--- config.mk ---
export PLATFORM = asap7
export DESIGN_NAME = axi_aw_w_arbiter_flat
export DESIGN_NICKNAME = d
export VERILOG_FILES = /design/src/rtl/axi_aw_w_arbiter_pkg.sv /design/src/rtl/axi_aw_w_arbiter_if.sv /design/src/rtl/axi_aw_w_arbiter_rr.sv /design/src/rtl/axi_aw_w_arbiter.sv /design/src/flat_wrapper.sv
export SDC_FILE = /design/constraint.sdc
export NUM_CORES = 1
export LEC_CHECK = 0
export ABC_AREA = 1
export BUFFER_PORTS_ARGS = -buffer_cell BUFx2_ASAP7_75t_R
export CORE_MARGIN = 3
export CORE_UTILIZATION = 60
export CORNER = TC
export CTS_BUF_LIST = BUFx8_ASAP7_75t_R
export DETAILED_ROUTE_END_ITERATION = 10
export PLACE_DENSITY = 0.95
export SETUP_SLACK_MARGIN = 2.0
export SYNTH_ARGS = -nofsm -noshare
export SYNTH_HDL_FRONTEND = slang
export SYNTH_SLANG_ARGS = --single-unit
--- constraint.sdc ---
# times in ps, capacitances in fF
create_clock -name clk -period 828 [get_ports clk]
set_clock_uncertainty 5 [all_clocks]
set_input_delay 82.8 -clock clk [delete_from_list [all_inputs] [get_ports clk]]
set_output_delay 82.8 -clock clk [all_outputs]
set_load 10 [all_outputs]
--- src/rtl/axi_aw_w_arbiter_pkg.sv ---
// Shared types for the AW/W write-path arbiter and its round-robin picker.
package axi_arb_pkg;

  typedef enum logic [1:0] {
    IDLE = 2'd0,
    AW   = 2'd1,
    W    = 2'd2
  } state_e;

  typedef logic [3:0] qos_t;

  // Index width for n requesters, never narrower than one bit.
  function automatic int idx_width(input int n);
    return (n <= 2) ? 1 : $clog2(n);
  endfunction

endpackage

--- src/rtl/axi_aw_w_arbiter_if.sv ---
// AW/W/B handshake bundle between the masters, the arbiter and the slave port.
// The 'slave' modport is the arbiter's view; 'master' is the surrounding fabric.
// Optional feature macro: AXI_ARB_QOS_EN adds the per-master 4-bit AW QoS field.
interface axi_aw_w_arbiter_if
  import axi_arb_pkg::*;
#(
  parameter int NUM_MST = 4,
  parameter int IDX_W   = idx_width(NUM_MST)
);
  logic [NUM_MST-1:0]   mst_aw_valid;
  logic [NUM_MST-1:0]   mst_aw_ready;
  logic                 slv_aw_valid;
  logic                 slv_aw_ready;
  logic [IDX_W-1:0]     aw_sel;
  logic [NUM_MST-1:0]   mst_w_valid;
  logic [NUM_MST-1:0]   mst_w_last;
  logic [NUM_MST-1:0]   mst_w_ready;
  logic                 slv_w_valid;
  logic                 slv_w_ready;
  logic [IDX_W-1:0]     w_sel;
  logic                 slv_b_valid;
  logic                 slv_b_ready;
  logic [NUM_MST-1:0]   mst_b_valid;
  logic [NUM_MST-1:0]   mst_b_ready;
  logic [IDX_W-1:0]     b_sel;
  logic                 busy;
`ifdef AXI_ARB_QOS_EN
  logic [NUM_MST*4-1:0] mst_aw_qos;
`endif

  modport slave (
`ifdef AXI_ARB_QOS_EN
    input  mst_aw_qos,
`endif
    input  mst_aw_valid, slv_aw_ready, mst_w_valid, mst_w_last, slv_w_ready,
           slv_b_valid, mst_b_ready,
    output mst_aw_ready, slv_aw_valid, aw_sel, mst_w_ready, slv_w_valid, w_sel,
           slv_b_ready, mst_b_valid, b_sel, busy
  );

  modport master (
`ifdef AXI_ARB_QOS_EN
    output mst_aw_qos,
`endif
    output mst_aw_valid, slv_aw_ready, mst_w_valid, mst_w_last, slv_w_ready,
           slv_b_valid, mst_b_ready,
    input  mst_aw_ready, slv_aw_valid, aw_sel, mst_w_ready, slv_w_valid, w_sel,
           slv_b_ready, mst_b_valid, b_sel, busy
  );

endinterface

--- src/rtl/axi_aw_w_arbiter_rr.sv ---
// Combinational circular priority picker, shared with the read-side arbiter.
// Optional feature macro: AXI_ARB_QOS_EN selects highest QoS, ties in circular order.
module axi_arb_rr
  import axi_arb_pkg::*;
#(
  parameter int NUM_REQ = 4,
  parameter int IDX_W   = idx_width(NUM_REQ)
) (
  input  logic [NUM_REQ-1:0]   req,
  input  logic [IDX_W-1:0]     ptr,
`ifdef AXI_ARB_QOS_EN
  input  logic [NUM_REQ*4-1:0] qos,
`endif
  output logic [IDX_W-1:0]     gnt,
  output logic                 found
);

`ifdef AXI_ARB_QOS_EN
  qos_t qos_arr [NUM_REQ];
  for (genvar g = 0; g < NUM_REQ; g++) begin : g_qos
    assign qos_arr[g] = qos[g*4 +: 4];
  end
`endif

  // Walk requesters once starting at ptr; the first hit wins unless a later
  // one carries strictly higher QoS.
  always_comb begin
    logic [IDX_W:0]   sum;
    logic [IDX_W-1:0] idx;
`ifdef AXI_ARB_QOS_EN
    qos_t             best;
    best  = '0;
`endif
    gnt   = '0;
    found = 1'b0;
    sum   = '0;
    idx   = '0;
    for (int i = 0; i < NUM_REQ; i++) begin
      sum = {1'b0, ptr} + (IDX_W+1)'(i);
      if (sum >= (IDX_W+1)'(NUM_REQ)) sum = sum - (IDX_W+1)'(NUM_REQ);
      idx = sum[IDX_W-1:0];
`ifdef AXI_ARB_QOS_EN
      if (req[idx] && (!found || qos_arr[idx] > best)) begin
        best  = qos_arr[idx];
`else
      if (req[idx] && !found) begin
`endif
        gnt   = idx;
        found = 1'b1;
      end
    end
  end

endmodule

--- src/rtl/axi_aw_w_arbiter.sv ---
// Write-path arbiter for one crossbar slave port: round-robin AW grant, W routed
// from the granted master until last, B returned in AW order via a source FIFO.
// Optional feature macro: AXI_ARB_QOS_EN (QoS-first grant, round-robin tie-break).
//
// state | meaning
// IDLE  | pick next AW requester (costs one cycle), blocked while FIFO full
// AW    | present granted master's AW to the slave until accepted
// W     | route granted master's W beats until the last beat is accepted
module axi_aw_w_arbiter
  import axi_arb_pkg::*;
#(
  parameter int NUM_MST = 4,
  parameter int MAX_TXN = 8
) (
  input  logic               clk,
  input  logic               rst,
  axi_aw_w_arbiter_if.slave  bus
);

  localparam int IDX_W  = idx_width(NUM_MST);
  localparam int ADDR_W = $clog2(MAX_TXN);
  localparam int PTR_W  = ADDR_W + 1;

  state_e           state_q, state_d;
  logic [IDX_W-1:0] gnt_q, gnt_d;
  logic [IDX_W-1:0] rr_q, rr_d;
  logic [IDX_W-1:0] fifo_q [MAX_TXN];
  logic [IDX_W-1:0] fifo_d [MAX_TXN];
  logic [PTR_W-1:0] wptr_q, wptr_d, rptr_q, rptr_d;

  logic [PTR_W-1:0] txn_cnt;
  logic             fifo_full, fifo_empty, push, pop;
  logic [IDX_W-1:0] head, pick_idx;
  logic             pick_found;

  assign txn_cnt    = wptr_q - rptr_q;
  assign fifo_full  = (txn_cnt == PTR_W'(MAX_TXN));
  assign fifo_empty = (txn_cnt == '0);
  assign head       = fifo_q[rptr_q[ADDR_W-1:0]];
  assign bus.busy   = (state_q != IDLE) || !fifo_empty;

  axi_arb_rr #(.NUM_REQ(NUM_MST), .IDX_W(IDX_W)) u_rr (
    .req   (bus.mst_aw_valid),
    .ptr   (rr_q),
`ifdef AXI_ARB_QOS_EN
    .qos   (bus.mst_aw_qos),
`endif
    .gnt   (pick_idx),
    .found (pick_found)
  );

  // Grant FSM: next state, grant/pointer update and AW/W routing.
  always_comb begin
    state_d          = state_q;
    gnt_d            = gnt_q;
    rr_d             = rr_q;
    push             = 1'b0;
    bus.slv_aw_valid = 1'b0;
    bus.aw_sel       = '0;
    bus.mst_aw_ready = '0;
    bus.slv_w_valid  = 1'b0;
    bus.w_sel        = '0;
    bus.mst_w_ready  = '0;
    unique case (state_q)
      IDLE: begin
        if (pick_found && !fifo_full) begin
          gnt_d   = pick_idx;
          state_d = AW;
        end
      end
      AW: begin
        bus.slv_aw_valid        = 1'b1;
        bus.aw_sel              = gnt_q;
        bus.mst_aw_ready[gnt_q] = bus.slv_aw_ready;
        if (bus.slv_aw_ready) begin
          push    = 1'b1;
          rr_d    = (gnt_q == IDX_W'(NUM_MST-1)) ? '0 : gnt_q + IDX_W'(1);
          state_d = W;
        end
      end
      W: begin
        bus.w_sel              = gnt_q;
        bus.slv_w_valid        = bus.mst_w_valid[gnt_q];
        bus.mst_w_ready[gnt_q] = bus.slv_w_ready;
        if (bus.mst_w_valid[gnt_q] && bus.slv_w_ready && bus.mst_w_last[gnt_q])
          state_d = IDLE;
      end
      default: state_d = IDLE;
    endcase
  end

  // B return path follows the FIFO head, independent of the grant FSM.
  always_comb begin
    bus.b_sel       = '0;
    bus.mst_b_valid = '0;
    bus.slv_b_ready = 1'b0;
    pop             = 1'b0;
    if (!fifo_empty) begin
      bus.b_sel             = head;
      bus.mst_b_valid[head] = bus.slv_b_valid;
      bus.slv_b_ready       = bus.mst_b_ready[head];
      pop                   = bus.slv_b_valid && bus.mst_b_ready[head];
    end
  end

  // Source-index FIFO update; pointers carry a wrap bit so full is count==depth.
  always_comb begin
    fifo_d = fifo_q;
    if (push) fifo_d[wptr_q[ADDR_W-1:0]] = gnt_q;
    wptr_d = wptr_q + PTR_W'(push);
    rptr_d = rptr_q + PTR_W'(pop);
  end

  // State registers; reset drops any in-flight transactions.
  always_ff @(posedge clk or posedge rst) begin
    if (rst) begin
      state_q <= IDLE;
      gnt_q   <= '0;
      rr_q    <= '0;
      wptr_q  <= '0;
      rptr_q  <= '0;
      fifo_q  <= '{default: '0};
    end else begin
      state_q <= state_d;
      gnt_q   <= gnt_d;
      rr_q    <= rr_d;
      wptr_q  <= wptr_d;
      rptr_q  <= rptr_d;
      fifo_q  <= fifo_d;
    end
  end

  // A granted master must keep AW valid until the slave accepts it.
  a_aw_hold: assert property (@(posedge clk) disable iff (rst)
    (state_q == AW) |-> bus.mst_aw_valid[gnt_q]);

endmodule

--- src/flat_wrapper.sv ---
// flat-port wrapper written by rule: the top's interface ports become plain ports
module axi_aw_w_arbiter_flat import axi_arb_pkg::*;
#(
  parameter int NUM_MST = 4,
  parameter int MAX_TXN = 8
)
  (clk, rst, bus_mst_aw_valid, bus_slv_aw_ready, bus_mst_w_valid, bus_mst_w_last, bus_slv_w_ready, bus_slv_b_valid, bus_mst_b_ready, bus_mst_aw_ready, bus_slv_aw_valid, bus_aw_sel, bus_mst_w_ready, bus_slv_w_valid, bus_w_sel, bus_slv_b_ready, bus_mst_b_valid, bus_b_sel, bus_busy);
  axi_aw_w_arbiter_if #(.NUM_MST(NUM_MST)) bus_i ();
  input  logic clk;
  input  logic rst;
  input wire logic [$bits(bus_i.mst_aw_valid)-1:0] bus_mst_aw_valid;
  input wire logic [$bits(bus_i.slv_aw_ready)-1:0] bus_slv_aw_ready;
  input wire logic [$bits(bus_i.mst_w_valid)-1:0] bus_mst_w_valid;
  input wire logic [$bits(bus_i.mst_w_last)-1:0] bus_mst_w_last;
  input wire logic [$bits(bus_i.slv_w_ready)-1:0] bus_slv_w_ready;
  input wire logic [$bits(bus_i.slv_b_valid)-1:0] bus_slv_b_valid;
  input wire logic [$bits(bus_i.mst_b_ready)-1:0] bus_mst_b_ready;
  output wire logic [$bits(bus_i.mst_aw_ready)-1:0] bus_mst_aw_ready;
  output wire logic [$bits(bus_i.slv_aw_valid)-1:0] bus_slv_aw_valid;
  output wire logic [$bits(bus_i.aw_sel)-1:0] bus_aw_sel;
  output wire logic [$bits(bus_i.mst_w_ready)-1:0] bus_mst_w_ready;
  output wire logic [$bits(bus_i.slv_w_valid)-1:0] bus_slv_w_valid;
  output wire logic [$bits(bus_i.w_sel)-1:0] bus_w_sel;
  output wire logic [$bits(bus_i.slv_b_ready)-1:0] bus_slv_b_ready;
  output wire logic [$bits(bus_i.mst_b_valid)-1:0] bus_mst_b_valid;
  output wire logic [$bits(bus_i.b_sel)-1:0] bus_b_sel;
  output wire logic [$bits(bus_i.busy)-1:0] bus_busy;
  assign bus_i.mst_aw_valid = bus_mst_aw_valid;
  assign bus_i.slv_aw_ready = bus_slv_aw_ready;
  assign bus_i.mst_w_valid = bus_mst_w_valid;
  assign bus_i.mst_w_last = bus_mst_w_last;
  assign bus_i.slv_w_ready = bus_slv_w_ready;
  assign bus_i.slv_b_valid = bus_slv_b_valid;
  assign bus_i.mst_b_ready = bus_mst_b_ready;
  assign bus_mst_aw_ready = bus_i.mst_aw_ready;
  assign bus_slv_aw_valid = bus_i.slv_aw_valid;
  assign bus_aw_sel = bus_i.aw_sel;
  assign bus_mst_w_ready = bus_i.mst_w_ready;
  assign bus_slv_w_valid = bus_i.slv_w_valid;
  assign bus_w_sel = bus_i.w_sel;
  assign bus_slv_b_ready = bus_i.slv_b_ready;
  assign bus_mst_b_valid = bus_i.mst_b_valid;
  assign bus_b_sel = bus_i.b_sel;
  assign bus_busy = bus_i.busy;
  axi_aw_w_arbiter #(.NUM_MST(NUM_MST), .MAX_TXN(MAX_TXN)) u_core (.clk(clk), .rst(rst), .bus(bus_i));
endmodule
==> impl_metrics.ini, run 1 <==
[cells_and_area]
area_delta_synth_final_pct = 15.9
antenna_cells = 0
nets = 378
drive_above_1_share_pct = 24.4

[critical_path]
cpPeakStageDelay_ps = 112
startpoint = u_core.rptr_q[0]
arrival_ps = 443
path_cells = INVx3 > NAND2x1 > FAx1 > AND3x1 > NAND3x2 > INVx2 > AOI21x1 > AND3x1 > BUFx2
endpoint_kind = primary output
reg2reg_from = u_core.rptr_q[0]
crit_end = bus_mst_b_valid[1]
path_max_fanout = 11
crit_path_start_kind = flip-flop
crit_top_cell = AND3x1
crit_slowest_cell = DFFASRHQNx1
worstPathRequired_ps = 740
r2r_cells = 11
r2r_end = u_core.rptr_q[2]
path_class = flip-flop to primary output
ff2ff_setup_slack_ps = 403

[cts]
clock_sinks = 30
cts_root_buffer = BUFx8
clock_latency_ps = 47
cts_tree = built
cts_buffer_depth = 2
clk_pin_slew_ps = 14
post-cts-setup-buffer-count = 0
htreeDepth = 2
hold_buffers = 0
cts_resized = 0
cts_buffers = 5

[synth]
synth_xor_area_share_pct = 5.42
yosysTopAreaCell = DFFASRHQNx1
synth_common_cells = NAND2x1 (35), NOR2x1 (35), INVx1 (33), DFFASRHQNx1 (30)
synth_top_area_share_pct = 31.3
synthesis.area_per_instance_sq_um = 0.126
synth-compound-area-share_pct = 23.9
synthSimpleGateAreaFrac_pct = 30.4
ys_ff_latch = 30
synthAdderAreaFrac_pct = 0.562
async_flop_share_pct = 100
synthTopCellsByArea = DFFASRHQNx1 (31%), NAND2x1 (8.4%), NOR2x1 (8.4%)
synth_ff_type = DFFASRHQNx1
syn_area_sq_um = 36.3
synth_comb_area_leader = simple AND/OR/NAND/NOR gates
synth_warnings = 1
synth_cell_types = 35
ys_seq_area_share_pct = 31.3
syn_inst = 287

[drt]
wl_per_cell_um = 1.91
first_pass_iters = 4
drt_iter0_markers = 62
drc = 0
viasPerCell = 6.45
vias = 2653
antenna_left = 0
wl_um = 784

[sta]
clock.fmax_ghz = 1.89
worst_pin_slew_ps = 252
tns_ps = 0
hold_viol = 0
maxSlewHeadroom_pct = 21.2
finalCritPeriodShare_pct = 64.1
setup_violations = 0
rsz0062_at_grt = false
finalMaxSlewViolations = 0
min_period_ps = 530

[floorplan]
dieArea_sq_um = 190
die_h_um = 13.8
ios = 43
coreArea_sq_um = 56.3
initial_core_util_pct = 64.5
row_count = 27
die_x_um = 13.8

[global_route]
grt.busiest_layer = M2
grt_pass1_wl_um = 1280
grtUsagem3_pct = 9.46
grt_start_max_net_pins = 31
first_global_vias = 2577
grt_overflow = 0
m4_usage_pct = 4.24
grt_use_total_pct = 5.08
use_m2_pct = 9.80

[hold_path]
hold_class = input pin to flip-flop

[place]
dp_hpwl_um = 643
gp_congestion = 0.541
port-buffer-count = 42

[run]
max-cap-violations = 0

[outcome]
status = completed

[power_and_ir_drop]
ir_drop_mv = 3.36
totalPowerFinal_w = 0.000475
power_density_mw_per_mm2 = 11300
p_leak_nw = 28.0
## flip-flops by register name (all words and copies together), names as in the netlist
name / count
u_core.gnt_q: 2
u_core.wptr_q: 4
u_core.state_q: 2
u_core.rr_q: 2
u_core.rptr_q: 4
u_core.fifo_q: 16
## how the worst min path moves through the flow
stage / start / end / slack [ps] / cells after the start
after floorplan: u_core.rptr_q[3] / u_core.rptr_q[3] / 56 / 1
after global placement: u_core.rptr_q[3] / u_core.rptr_q[3] / 58 / 1
after detailed placement: u_core.rptr_q[3] / u_core.rptr_q[3] / 58 / 1
after CTS: bus_slv_aw_ready / u_core.state_q[0] / 47 / 2
after global routing: bus_slv_aw_ready / u_core.state_q[0] / 46 / 2
final: bus_slv_aw_ready / u_core.state_q[0] / 47 / 2
## critical path, delay by kind of cell (launching register included)
family	cells	cell delay [ps]
flops	1	112
simple gates	4	110
buf+inv	3	90
fa+ha+maj	1	54
compound gates	1	25
## logic make-up (layout without fill, tap and decap cells)
logic type | Yosys count | in the layout
xor+xnor | 12 | 12
flops | 30 | 30
compound gates | 78 | 78
buf+inv | 47 | 88
fa+ha+maj | 1 | 1
simple gates | 118 | 118
other cells | 1 | 30
## through the flow
step,hold WS (ps),area (sq um),instances,util (%),worst slack [ps]
2_1_floorplan,56.2,37.6,316,-,423
3_3_place_gp,58.1,41.0,403,72.9,358
3_5_place_dp,58.4,41.0,403,72.9,348
4_1_cts,46.9,42.1,411,74.7,296
5_1_grt,46.5,42.1,411,74.7,280
6_report,46.9,42.1,411,74.7,298
## layout by cell type (no fill, tap or decap), types with 2 or more instances in the layout
master / n
AND2x2: 7
AND3x1: 23
AO21x1: 17
AO221x1: 3
AOI21x1: 21
BUFx2: 42
BUFx8: 5
DFFASRHQNx1: 30
INVx1: 35
INVx2: 3
INVx3: 2
NAND2x1: 35
NAND2x2: 2
NAND3x1: 2
NOR2x1: 35
NOR2x2: 2
OA21x2: 10
OAI21x1: 23
OR3x1: 8
TIEHIx1: 30
XNOR2x2: 2
XOR2x1: 2
XOR2x2: 7
## layer usage
metal	share of wire (%)	up-vias	wire [um]
M1	-	1036	-
M2	32	1415	248
M3	46	178	357
M4	20	24	155
M5	2.9	0	23
M6	0	0	0
M7	0	-	0
## report_power, final
group | internal, W | total, W | switching [W]
Sequential | 0.0000730 | 0.000111 | 0.0000382
Clock | 0.0000214 | 0.0000368 | 0.0000154
Combinational | 0.000116 | 0.000327 | 0.000211
## area by class of cell
cell class	instances	area, sq um
inverter	38	1.84
clock buffer	5	0.875
fill	273	14.2
multi-input combinational	209	21.9
clock inverter	3	0.160
timing repair buffer	42	3.06
tie	30	1.31
tap	54	1.57
sequential	30	11.4
No activity file was read; power rests on OpenSTA's default activity.
==> run 2: changes to the inputs <==
--- a/config.mk
+++ b/config.mk
@@ -8,11 +8,11 @@
 export ABC_AREA = 1
 export BUFFER_PORTS_ARGS = -buffer_cell BUFx2_ASAP7_75t_R
 export CORE_MARGIN = 3
-export CORE_UTILIZATION = 60
+export CORE_UTILIZATION = 59
 export CORNER = TC
 export CTS_BUF_LIST = BUFx8_ASAP7_75t_R
 export DETAILED_ROUTE_END_ITERATION = 10
-export PLACE_DENSITY = 0.95
+export PLACE_DENSITY = 0.93
 export SETUP_SLACK_MARGIN = 2.0
 export SYNTH_ARGS = -nofsm -noshare
 export SYNTH_HDL_FRONTEND = slang
==> constraint.sdc (replaced) <==
# times in ps, capacitances in fF
create_clock -name clk -period 490 [get_ports clk]
set_clock_uncertainty 5 [all_clocks]
set_input_delay 49 -clock clk [delete_from_list [all_inputs] [get_ports clk]]
set_output_delay 49 -clock clk [all_outputs]
set_load 10 [all_outputs]
==> impl_metrics.ini, run 2 (synthesized netlist as in run 1, its figures left out) <==
[drt]
antenna_left = 0
drc = 0
m3_length_um = 355
wl_um = 762
drt-m2-wl_um = 256
wl_per_cell_um = 1.82
drt_iter0_markers = 42
viasPerCell = 6.38
route.m4.wl_um = 128
first_pass_iters = 4
vias = 2665

[cells_and_area]
largest_register = u_core.fifo_q
final_common_cell = BUFx2
nets = 383
antenna_cells = 0
largest_reg_flops = 16
fillers = 285
utilization_pct = 72.7
area_delta_synth_final_pct = 17.7
final_cell_mix = BUFx2 (42), NOR2x1 (35), NAND2x1 (35)
top_regs = u_core.fifo_q (16), u_core.rptr_q (4), u_core.wptr_q (4)
drive_above_1_share_pct = 26.0
multi_input_area_sq_um = 21.9
regArea_sq_um = 11.4

[power_and_ir_drop]
power.switching_w = 0.000447
comb_power_share_pct = 71.1
power_density_mw_per_mm2 = 19000
ir_drop_mv = 5.94
power.share.switching_pct = 55.0
p_leak_nw = 28.8
cell_internal_pwr_w = 0.000366
seqPwrFrac_pct = 20.3
p_clk_share_pct = 8.6

[run]
max-cap-violations = 0

[sta]
finalMaxSlewViolations = 0
tns_ps = 0
hold_viol = 0
maxSlewHeadroom_pct = 63.1
rsz0062_at_grt = false
setup_violations = 0
clock.fmax_ghz = 2.34
finalCritPeriodShare_pct = 87.2
min_period_ps = 427
worst_pin_slew_ps = 118

[critical_path]
r2r_cells = 12
r2r_end = u_core.rptr_q[2]
ff2ff_setup_slack_ps = 134
path_cells = BUFx3 > INVx8 > NAND2x2 > NAND2x2 > INVx1 > OAI21x1 > NAND2x1 > INVx1 > AND3x1 > BUFx2
endpoint_kind = primary output
crit_path_start_kind = flip-flop
crit_slowest_cell = DFFASRHQNx1
reg2reg_from = u_core.rptr_q[1]
path_max_fanout = 14
arrival_ps = 373
path_class = flip-flop to primary output
cpPeakStageDelay_ps = 69
worstPathRequired_ps = 436

[global_route]
grtUsagem3_pct = 9.40
grt_pass1_wl_um = 1240
grt_overflow = 0
grt.busiest_layer = M2
use_m2_pct = 9.66
m4_usage_pct = 3.37
first_global_vias = 2574
grt_start_max_net_pins = 31
grt_use_total_pct = 4.90

[cts]
cts_buffers = 5
clk_pin_slew_ps = 14
hold_buffers = 0
clock_latency_ps = 47
clock_sinks = 30
post-cts-setup-buffer-count = 0
cts_tree = built
htreeDepth = 2
cts_buffer_depth = 2
cts_root_buffer = BUFx8
cts_resized = 0

[floorplan]
row_count = 28
die_x_um = 13.8
dieArea_sq_um = 192
initial_core_util_pct = 61.8
ios = 43
coreArea_sq_um = 58.8
die_h_um = 13.8

[hold_path]
hold_class = input pin to flip-flop
hold-path-cell-count = 2
worstHoldStart = bus_slv_aw_ready
holdPathEnd = u_core.state_q[0]

[place]
gp_congestion = 0.563
port-buffer-count = 42
dp_hpwl_um = 630

[outcome]
status = completed
-- run 2: worst max path at each step --
stage | from | depth (start not counted) | endpoint
6_report | u_core.rptr_q[1] | 10 | bus_mst_b_valid[2]
3_5_place_dp | u_core.rptr_q[1] | 10 | bus_mst_b_valid[2]
2_1_floorplan | u_core.rptr_q[0] | 8 | bus_mst_b_valid[0]
5_1_grt | u_core.rptr_q[1] | 10 | bus_mst_b_valid[2]
3_3_place_gp | u_core.rptr_q[1] | 10 | bus_mst_b_valid[2]
4_1_cts | u_core.rptr_q[1] | 10 | bus_mst_b_valid[2]
-- run 2: worst max-delay path: cells and delay by family (launching register included) --
kind	cells	cell delay (ps)
compound gates	1	26
buf+inv	5	146
flops	1	69
simple gates	4	77
-- run 2: power groups by stage --
stage | Combinational (W) | Sequential, W | Clock, W
finish | 0.000577 | 0.000165 | 0.0000702
global route | 0.000604 | 0.000168 | 0.0000729
global placement | 0.000569 | 0.000166 | 0
floorplan | 0.000531 | 0.000156 | 0
CTS | 0.000579 | 0.000165 | 0.0000706
detailed placement | 0.000577 | 0.000166 | 0
-- run 2: metrics by stage --
step	hold slack, ps	total power, W	area, sq um	setup slack (ps)	std cells
floorplan	40.4	0.000687	37.6	119	316
global placement	57.9	0.000735	41.5	120	410
detailed placement	59.0	0.000743	41.5	115	410
CTS	12.7	0.000815	42.7	63.1	418
global route	13.1	0.000845	42.7	47.6	418
finish	13.2	0.000813	42.7	63.0	418
-- run 2: layout make-up --
type	count	share of cell area, %
Clock buffer	6	2.46
Clock inverter	2	0.341
Inverter	38	4.30
Multi-Input combinational cell	209	51.2
Sequential cell	30	26.6
Tap cell	56	3.82
Tie cell	30	3.07
Timing Repair Buffer	47	8.19
-- run 2: per-layer routing --
metal	vias up	share of wire, %
M2	1443	34
M5	0	2.9
M6	0	0
M1	1046	-
M7	-	0
M4	27	17
M3	149	47
==> run 3: changes to the inputs <==
--- a/config.mk
+++ b/config.mk
@@ -8,12 +8,14 @@
 export ABC_AREA = 1
 export BUFFER_PORTS_ARGS = -buffer_cell BUFx2_ASAP7_75t_R
 export CORE_MARGIN = 3
-export CORE_UTILIZATION = 59
+export CORE_UTILIZATION = 58
 export CORNER = TC
-export CTS_BUF_LIST = BUFx8_ASAP7_75t_R
+export CTS_BUF_LIST = BUFx16f_ASAP7_75t_R
 export DETAILED_ROUTE_END_ITERATION = 10
-export PLACE_DENSITY = 0.93
+export PLACE_DENSITY = 0.92
 export SETUP_SLACK_MARGIN = 2.0
 export SYNTH_ARGS = -nofsm -noshare
 export SYNTH_HDL_FRONTEND = slang
+export SYNTH_HIERARCHICAL = 1
+export SYNTH_MINIMUM_KEEP_SIZE = 0
 export SYNTH_SLANG_ARGS = --single-unit
==> impl_metrics.ini, run 3 <==
[critical_path]
path_cells = INVx5 > NAND2x1 > FAx1 > AND3x1 > NAND3x1 > INVx1 > AOI21x1 > AND3x1 > BUFx2
startpoint = u_core/rptr_q[0]
path_class = flip-flop to primary output
r2r_cells = 11
worstPathRequired_ps = 436
crit_top_cell = AND3x1
reg2reg_from = u_core/rptr_q[0]
crit_buf_inv = 3
path_max_fanout = 11
cpPeakStageDelay_ps = 73
crit_path_start_kind = flip-flop
endpoint_kind = primary output
r2r_end = u_core/rptr_q[2]
cpLargestDelayFamily = simple AND/OR/NAND/NOR gates
arrival_ps = 381
ff2ff_setup_slack_ps = 123
crit_slowest_cell = DFFASRHQNx1

[power_and_ir_drop]
power.share.switching_pct = 53.9
power_density_mw_per_mm2 = 19000
seqPwrFrac_pct = 19.0
p_clk_share_pct = 11.6
ir_drop_mv = 7.13
cell_internal_pwr_w = 0.000401
power.switching_w = 0.000468
comb_power_share_pct = 69.3
p_leak_nw = 31.6

[synth]
synthAdderAreaFrac_pct = 0.525
async_flop_share_pct = 100
synth_xor_area_share_pct = 5.51
syn_inst = 307
ys_seq_area_share_pct = 29.2
synth_cell_types = 33
syn_area_sq_um = 38.9
yosysMostFrequentCell = NOR2x1
synth_warnings = 34
synth_top_area_share_pct = 29.2
synth_comb_area_leader = simple AND/OR/NAND/NOR gates
synthesis.area_per_instance_sq_um = 0.127
synthTopCellsByArea = DFFASRHQNx1 (29%), NOR2x1 (9.0%), NAND2x1 (8.5%)
synth_common_cells = NOR2x1 (40), NAND2x1 (38), INVx1 (33), DFFASRHQNx1 (30), AOI21x1 (26)
synthSimpleGateAreaFrac_pct = 34.1
synth-compound-area-share_pct = 22.3
yosysTopAreaCell = DFFASRHQNx1
ys_ff_latch = 30
synth_ff_type = DFFASRHQNx1

[cts]
htreeDepth = 2
hold_buffers = 0
post-cts-setup-buffer-count = 0
clock_sinks = 30
cts_root_buffer = BUFx16f
cts_buffer_depth = 2
cts_tree = built
cts_resized = 0
clock_latency_ps = 39
cts_buffers = 5
clk_pin_slew_ps = 9

[drt]
wl_per_cell_um = 1.88
first_pass_iters = 4
viasPerCell = 6.49
wl_um = 820
drc = 0
vias = 2837
drt_iter0_markers = 93
antenna_left = 0

[floorplan]
dieArea_sq_um = 201
initial_core_util_pct = 60.9
coreArea_sq_um = 63.8
die_h_um = 14.2
die_x_um = 14.2
ios = 43
row_count = 29

[sta]
hold_viol = 0
finalMaxSlewViolations = 0
min_period_ps = 435
clock.fmax_ghz = 2.30
setup_violations = 0
worst_pin_slew_ps = 263
whs_ps = 41.0
tns_ps = 0
finalCritPeriodShare_pct = 88.8
rsz0062_at_grt = false
maxSlewHeadroom_pct = 17.9

[place]
dp_hpwl_um = 673
port-buffer-count = 42
gp_congestion = 0.565

[cells_and_area]
largest_reg_flops = 16
final_common_cell = BUFx2
area_delta_synth_final_pct = 17.4
fillers = 319
largest_register = u_core/fifo_q
final_cell_mix = BUFx2 (42), NOR2x1 (40), NAND2x1 (38)
nets = 402
antenna_cells = 0
drive_above_1_share_pct = 26.4
top_regs = u_core/fifo_q (16), u_core/rptr_q (4), u_core/wptr_q (4)

[global_route]
grt_use_total_pct = 5.08
first_global_vias = 2702
grt_overflow = 0
grt_start_max_net_pins = 31
grt_pass1_wl_um = 1320

[hold_path]
worstHoldStart = bus_slv_aw_ready
holdPathEnd = u_core/state_q[0]
hold_class = input pin to flip-flop
hold-path-cell-count = 3

[run]
max-cap-violations = 0

[outcome]
status = completed
-- run 3: final cells by class --
class	count	area [sq um]	area share, %
repair buffers	47	3.50	7.66
inverters	39	1.85	4.05
well taps	58	1.69	3.70
multi-input cells	227	24.3	53.2
flip-flops and latches	30	11.4	24.9
clock buffers	5	1.60	3.51
tie cells	30	1.31	2.87
clock inverters	1	0.0583	0.128
-- run 3: worst min-delay path, cell delays in order --
cell    delay, ps
BUFx2          19
INVx1           8
AO21x1         20
-- run 3: cell families (layout without fill, tap and decap cells) --
logic type / count (synthesis) / after routing
compound gates: 78 / 78
flops: 30 / 30
simple gates: 135 / 135
buf+inv: 49 / 92
fa+ha+maj: 1 / 1
xor+xnor: 13 / 13
other cells: 1 / 30
-- run 3: worst max-delay path by stage --
stage	end	slack, ps	cells after the start
CTS	bus_mst_b_valid[0]	55	9
floorplan	bus_mst_b_valid[0]	130	9
detailed placement	bus_mst_b_valid[0]	98	9
global route	bus_mst_b_valid[3]	43	9
finish	bus_mst_b_valid[0]	55	9
global placement	bus_mst_b_valid[1]	111	9
-- run 3: routing by layer --
metal	share of wire, %	vias up	track usage [%]	routed length [um]
M1	-	1100	-	-
M2	32	1521	10.1	259
M3	48	199	9.62	390
M4	19	17	4.03	152
M5	2.2	0	1.15	18
M6	0	0	0	0
M7	0	-	0	0
-- run 3: power by group through the flow --
stage | combinational [W] | sequential (W) | clock [W]
after global placement | 0.000594 | 0.000165 | 0
after floorplan | 0.000561 | 0.000150 | 0
after global routing | 0.000629 | 0.000168 | 0.000104
after CTS | 0.000605 | 0.000165 | 0.000101
after detailed placement | 0.000602 | 0.000166 | 0
final | 0.000603 | 0.000166 | 0.000101
-- run 3: through the flow --
step,instances,power (W),area [sq um],setup WS (ps),utilization [%]
global placement,431,0.000759,44.0,111,68.9
floorplan,336,0.000711,40.2,130,-
CTS,437,0.000871,45.7,54.6,71.5
global route,437,0.000901,45.7,42.9,71.5
detailed placement,431,0.000768,44.0,98.4,68.9
finish,437,0.000870,45.7,54.9,71.5
